`src/rtl/if_defs_pkg.sv`:
```
// Shared definitions for the fetch-stage PC sequencer: FSM state encodings
// and the default sequential step / reset PC.
package if_defs;

  typedef enum logic [1:0] {
    RST_WAIT = 2'd0,
    FETCH    = 2'd1,
    STALLED  = 2'd2,
    HALTED   = 2'd3
  } state_t;

  localparam int          DEF_PC_STEP  = 4;
  localparam logic [31:0] DEF_RESET_PC = 32'h0000_0000;

endpackage

```
`src/rtl/if_pc_sequencer_adder.sv`:
```
// B-wide modulo-2^B adder used for the sequential PC increment.
module if_pc_sequencer_adder #(
  parameter int B = 32
) (
  input  logic [B-1:0] i_a,
  input  logic [B-1:0] i_b,
  output logic [B-1:0] o_sum
);

  assign o_sum = i_a + i_b;

endmodule

```
`src/rtl/if_pc_sequencer.sv`:
```
// Fetch-stage PC owner and instruction-memory handshake controller.
// Optional halt input and HALTED state are enabled by defining IF_PC_HALT_EN.
module if_pc_sequencer
  import if_defs::*;
#(
  parameter int           B        = 32,
  parameter int           PC_STEP  = DEF_PC_STEP,
  parameter logic [B-1:0] RESET_PC = B'(DEF_RESET_PC)
) (
  input  logic         clk,
  input  logic         reset,
  input  logic         stall,
  input  logic         redirect,
  input  logic [B-1:0] redirect_target,
  input  logic         imem_ack,
`ifdef IF_PC_HALT_EN
  input  logic         halt,
`endif
  output logic         imem_req,
  output logic [B-1:0] imem_addr,
  output logic         fetch_valid,
  output logic [B-1:0] fetch_pc,
  output logic [B-1:0] fetch_pc_next
);

  localparam logic [B-1:0] STEP_W     = B'(PC_STEP);
  localparam logic [B-1:0] ALIGN_MASK = ~(STEP_W - B'(1));

  state_t       r_state;
  logic [B-1:0] r_pc;
  logic         r_fetch_valid;
  logic [B-1:0] r_fetch_pc;
  logic [B-1:0] r_fetch_pc_next;

  logic [B-1:0] w_pc_sum;
  logic [B-1:0] w_target;
  logic         w_halt;

`ifdef IF_PC_HALT_EN
  assign w_halt = halt;
`else
  assign w_halt = 1'b0;
`endif

  // One adder result serves both the next PC and the link address.
  if_pc_sequencer_adder #(.B(B)) u_adder (
    .i_a   (r_pc),
    .i_b   (STEP_W),
    .o_sum (w_pc_sum)
  );

  assign w_target = redirect_target & ALIGN_MASK;

  always_ff @(posedge clk) begin
    if (reset) begin
      r_state         <= RST_WAIT;
      r_pc            <= RESET_PC;
      r_fetch_valid   <= 1'b0;
      r_fetch_pc      <= '0;
      r_fetch_pc_next <= '0;
    end else begin
      // NOTE: default first so every non-accepting path drops fetch_valid
      // without repeating the assignment in each branch.
      r_fetch_valid <= 1'b0;
      case (r_state)
        RST_WAIT: r_state <= FETCH;
        FETCH: begin
          if (w_halt) begin
            r_state <= HALTED;
          end else if (redirect) begin
            r_pc    <= w_target;
            r_state <= stall ? STALLED : FETCH;
          end else if (stall) begin
            r_state <= STALLED;
          end else if (imem_ack) begin
            r_pc            <= w_pc_sum;
            r_fetch_valid   <= 1'b1;
            r_fetch_pc      <= r_pc;
            r_fetch_pc_next <= w_pc_sum;
          end
        end
        STALLED: begin
          if (w_halt) begin
            r_state <= HALTED;
          end else if (redirect) begin
            r_pc    <= w_target;
            r_state <= stall ? STALLED : FETCH;
          end else if (!stall) begin
            r_state <= FETCH;
          end
        end
`ifdef IF_PC_HALT_EN
        HALTED: r_state <= HALTED;
`endif
        default: r_state <= RST_WAIT;
      endcase
    end
  end

  assign imem_req      = (r_state == FETCH);
  assign imem_addr     = r_pc;
  assign fetch_valid   = r_fetch_valid;
  assign fetch_pc      = r_fetch_pc;
  assign fetch_pc_next = r_fetch_pc_next;

endmodule

```
`config.mk`:
```
export PLATFORM = asap7
export DESIGN_NAME = if_pc_sequencer
export DESIGN_NICKNAME = d
export VERILOG_FILES = /design/src/rtl/if_defs_pkg.sv /design/src/rtl/if_pc_sequencer_adder.sv /design/src/rtl/if_pc_sequencer.sv
export SDC_FILE = /design/constraint.sdc
export NUM_CORES = 1
export LEC_CHECK = 0
export BUFFER_PORTS_ARGS = -buffer_cell BUFx3_ASAP7_75t_R
export CAP_MARGIN = 5
export CORE_MARGIN = 1
export CORE_UTILIZATION = 39
export CORNER = TC
export DETAILED_ROUTE_END_ITERATION = 8
export GPL_TIMING_DRIVEN = 0
export PLACE_DENSITY = 0.65
export SLEW_MARGIN = 20
export SYNTH_ARGS = -nofsm -noshare
export SYNTH_HDL_FRONTEND = slang
export SYNTH_SLANG_ARGS = --single-unit
export TNS_END_PERCENT = 5
```
`constraint.sdc`:
```
# times in ps, capacitances in fF
create_clock -name clk -period 287 [get_ports clk]
set_input_delay 57.4 -clock clk [delete_from_list [all_inputs] [get_ports clk]]
set_output_delay 57.4 -clock clk [all_outputs]
set_load 2 [all_outputs]
```
==> metrics list <==
- In this run, synthesis produced a sequential element count of 93.
- Number of detailed-routing iterations run before antenna repair: 4
* Global-route congestion overflow total: 0
- After detailed routing, the average wire length per cell comes to 2.35 µm.
- Relative slew slack: 0.769
- In this run the horizontal extent of the chip is 15.7 µm.
- The share of total power dissipated in sequential elements is 0.515.
* Maximum achievable frequency: 3240 MHz
- Together, buffers and inverters on the worst path number 1.
- The first routing iteration left 112 violations.
- Status: finished with violations
- Number of global-route vias before repair: 5601
* LEAKAGE: 94.0 nW
- Dividing the detail-routed via count by the number of cells gives 7.19.
- Die Span Y: 15.7 µm
- In the routed design, unresolved DRC markers number 0.
- Row Count: 50
- The later pin in the worst-skew pair is clocked with a latency of 66 ps.
- Die area: 245 µm²
- The number of different library cells used by synthesis comes to 33.
- STA classifies the critical path endpoint as a register.
- Number of buffers created by CTS: 9
- Worst-case clock skew: 3.80 ps
* Cell Area, Synth: 72.7 µm²
- The H-tree generated during clock tree synthesis spans 3 levels.
* Clock tree from TritonCTS: done
- Layout Utilization: 0.493
- Antenna diode instance count: 0
- Once placement finished, the instance area stood at 86.8 µm².
- Maximum fanout encountered on the critical timing path: 8
* Setup violations, final: 32
* Least-Margin Pin Slew: 73.9 ps
* Slowest Stage Delay on Critical Path: 58 ps
* Longest Clk Path Bufs: 2
- The share of total power dissipated in combinational logic is 0.213.
* Worst hold-check path type: in -> reg
- The synthesized design spends more area on one cell type than any other, namely DFFHQNx1_ASAP7_75t_R.
- The share of synthesized area in the top cell type comes to 0.373.
- The library cell used most frequently in the layout, excluding fill and tap cells, is BUFx3_ASAP7_75t_R.
* Final hold vios: 0
* Final Wtd Congestion: 0.596
- Hold repair after CTS inserted 0 buffers.
- Required time reported for the critical path endpoint: 349 ps
- Crit start category: register
* Kind of cell with the highest combined delay on the critical path: simple AND/OR/NAND/NOR gates
* Clock share of power: 0.271
- The wire-length estimate of the detail-placed layout is 1520 µm.
- Final Cycle Share: 1.08
- Crit Path Class: reg -> reg
* # clock sinks: 93
- IR analysis of the VDD net gives a maximum drop of 2.29 mV.
* Fraction of power spent switching nets: 0.283
- The finished cells cover 90.6 µm².
- Of the cells placed in the final design, the portion with a size suffix greater than 1 is 0.446.
* Area growth, synth to finish: 24.7%
- After synthesis, the mean cell area works out to 0.122 µm².
* Max-slew violation total from the final report: 0
- Most frequent cells in the layout: BUFx3_ASAP7_75t_R (152), INVx1_ASAP7_75t_R (100), DFFHQNx1_ASAP7_75t_R (91), NAND2x1_ASAP7_75t_R (67), OA211x2_ASAP7_75t_R (53)
- Worst reg2reg setup slack: -22 ps
- First-pass GRT wire length: 3000 µm
- The floorplan step defined a core boundary enclosing 184 µm².
- Setup repair after global routing could not meet its margin everywhere.
- For this run, the number of Yosys warnings is 1.
- Min Clock Period, post-route: 309 ps
- The share of the Yosys chip area taken by registers is 0.373.
- The worst hold path was traced through 3 stages.
- The number of cells on the worst reg-to-reg path is 6.
- At the worst endpoint, the arrival time is 371 ps.
- Max-cap violations: 0
- Summed over all nets, the switching power comes to 0.231 mW.
- Yosys attributes the largest share of cell area to DFFHQNx1_ASAP7_75t_R (37%), OA211x2_ASAP7_75t_R (8.5%), NAND2x1_ASAP7_75t_R (8.1%).
- CP Cell Sequence: BUFx6f -> OR4x2 -> OR4x1 -> OR3x1 -> OA211x2 -> AO221x1
* Post-DRT Antenna Nets: 0
- Overall track demand over capacity in global routing: 0.0986
* # IOs: 135
- Instance count on the critical path: 6
- Ratio of total power to cell area: 9000 nW/µm²
- Internal cell power: 0.585 mW
- Hold WS: 15.9 ps
* Highest-delay cell along the critical path: OR4x1_ASAP7_75t_R
- Number of port buffers: 126
- Gate count after technology mapping: 595
- For this configuration, the core starts out at a cell density of 0.396.
- Fillers: 964
- Clock edge transition at the registers on the reported setup and hold paths: 26 ps
- Pin count of the biggest net entering global routing: 14
- The root buffer cell chosen for the clock tree is BUFx4_ASAP7_75t_R.
* Total chip power: 0.816 mW
- Detailed Route WL: 2020 µm
- For this run, the post-layout net count is 794.
- Setup slack on the critical path of the routed design comes to -22.0 ps.
* Final TNS setup: -321 ps
- Violations in the final reports: setup timing
- Via count: 6194
## final timing paths
kind                        to                from
max          fetch_pc_next[31]       imem_addr[14]
min               imem_addr[8]  redirect_target[8]
max reg2reg  fetch_pc_next[31]       imem_addr[14]
min reg2reg      imem_addr[12]       imem_addr[12]
## synthesized netlist by cell type
| master | n |
|---|---|
| INVx1_ASAP7_75t_R | 101 |
| OR3x1_ASAP7_75t_R | 21 |
| AND4x1_ASAP7_75t_R | 1 |
| AO22x1_ASAP7_75t_R | 2 |
| NAND2x1_ASAP7_75t_R | 67 |
| BUFx6f_ASAP7_75t_R | 3 |
| OA31x2_ASAP7_75t_R | 4 |
| AO21x1_ASAP7_75t_R | 35 |
| AND3x1_ASAP7_75t_R | 12 |
| BUFx2_ASAP7_75t_R | 47 |
| OAI21x1_ASAP7_75t_R | 12 |
| OR2x2_ASAP7_75t_R | 9 |
| AO32x1_ASAP7_75t_R | 4 |
| OAI22x1_ASAP7_75t_R | 1 |
| OA21x2_ASAP7_75t_R | 28 |
| MAJx2_ASAP7_75t_R | 1 |
| BUFx12f_ASAP7_75t_R | 1 |
| DFFHQNx1_ASAP7_75t_R | 93 |
| AOI211x1_ASAP7_75t_R | 7 |
| AOI22x1_ASAP7_75t_R | 1 |
| AOI221x1_ASAP7_75t_R | 4 |
| NOR2x1_ASAP7_75t_R | 9 |
| XNOR2x2_ASAP7_75t_R | 10 |
| BUFx3_ASAP7_75t_R | 1 |
| OA211x2_ASAP7_75t_R | 53 |
| AOI21x1_ASAP7_75t_R | 18 |
| OR5x1_ASAP7_75t_R | 8 |
| AO221x1_ASAP7_75t_R | 2 |
| TIELOx1_ASAP7_75t_R | 1 |
| OR4x1_ASAP7_75t_R | 21 |
| AND5x1_ASAP7_75t_R | 1 |
| NOR3x1_ASAP7_75t_R | 3 |
| AND2x2_ASAP7_75t_R | 14 |
## power by group through the flow
| stage | clock network (mW) | registers, mW | logic (mW) |
|---|---|---|---|
| floorplan | 0 | 0.435 | 0.112 |
| global placement | 0 | 0.438 | 0.165 |
| detailed placement | 0 | 0.438 | 0.166 |
| CTS | 0.224 | 0.420 | 0.171 |
| global route | 0.235 | 0.421 | 0.181 |
| finish | 0.222 | 0.420 | 0.174 |
## timing repair
| action | in CTS | in global routing |
|---|---|---|
| cloned | 1 | 0 |
| endpoints found under the hold margin | 0 | 0 |
| pin swaps | 15 | 14 |
| endpoints found under the setup margin | 39 | 60 |
| gates resized for setup | 11 | 7 |
| setup buffers | 13 | 8 |
## per-stage QoR
| stage | setup WS, ps | instances |
|---|---|---|
| 6_report | -22.0 | 862 |
| 4_1_cts | -28.0 | 856 |
| 3_3_place_gp | -52.2 | 826 |
| 2_1_floorplan | -31.1 | 600 |
| 3_5_place_dp | -50.9 | 826 |
| 5_1_grt | -27.6 | 862 |
## sequential cells by signal, summed over array words and instances (netlist names)
register and count:
fetch_valid 1, fetch_pc 30, imem_addr 30, fetch_pc_next 30, r_state 2
## final cells by class
class                      instances  area (µm²)  share of cell area
buffer                            50        4.14              0.0457
clock buffer                      16        1.65              0.0182
inverter                         101        4.43              0.0489
multi-input combinational        348        37.1               0.409
sequential                        93        27.1               0.300
tap                              100        2.92              0.0322
tie                                6       0.262             0.00290
timing repair buffer             148        13.0               0.144
## logic make-up after synthesis
kind of cell / after synthesis / share of synthesized area
XOR/XNOR: 10 / 0.0221
AO/OA/AOI/OAI: 171 / 0.273
buffers and inverters: 153 / 0.119
flip-flops: 93 / 0.373
other: 1 / 0.000602
adder cells (fa/ha/maj): 1 / 0.00181
AND/OR/NAND/NOR: 166 / 0.211
## per-layer routing
metal / track usage / wire (µm) / vias to the layer above
M7: 0 / 0 / -
M1: - / - / 2318
M5: 0.0348 / 87 / 0
M2: 0.219 / 757 / 3300
M4: 0.0317 / 218 / 99
M3: 0.195 / 960 / 477
M6: 0 / 0 / 0
## worst reg2reg max path, delay by kind of cell (launching register included)
kind	cells	stage delay, ps
and+or+nand+nor	3	160
AOI/OAI and AO/OA	2	66
DFF	1	56
buffers and inverters	1	25
Note: power is estimated with default switching activity, not from simulation.
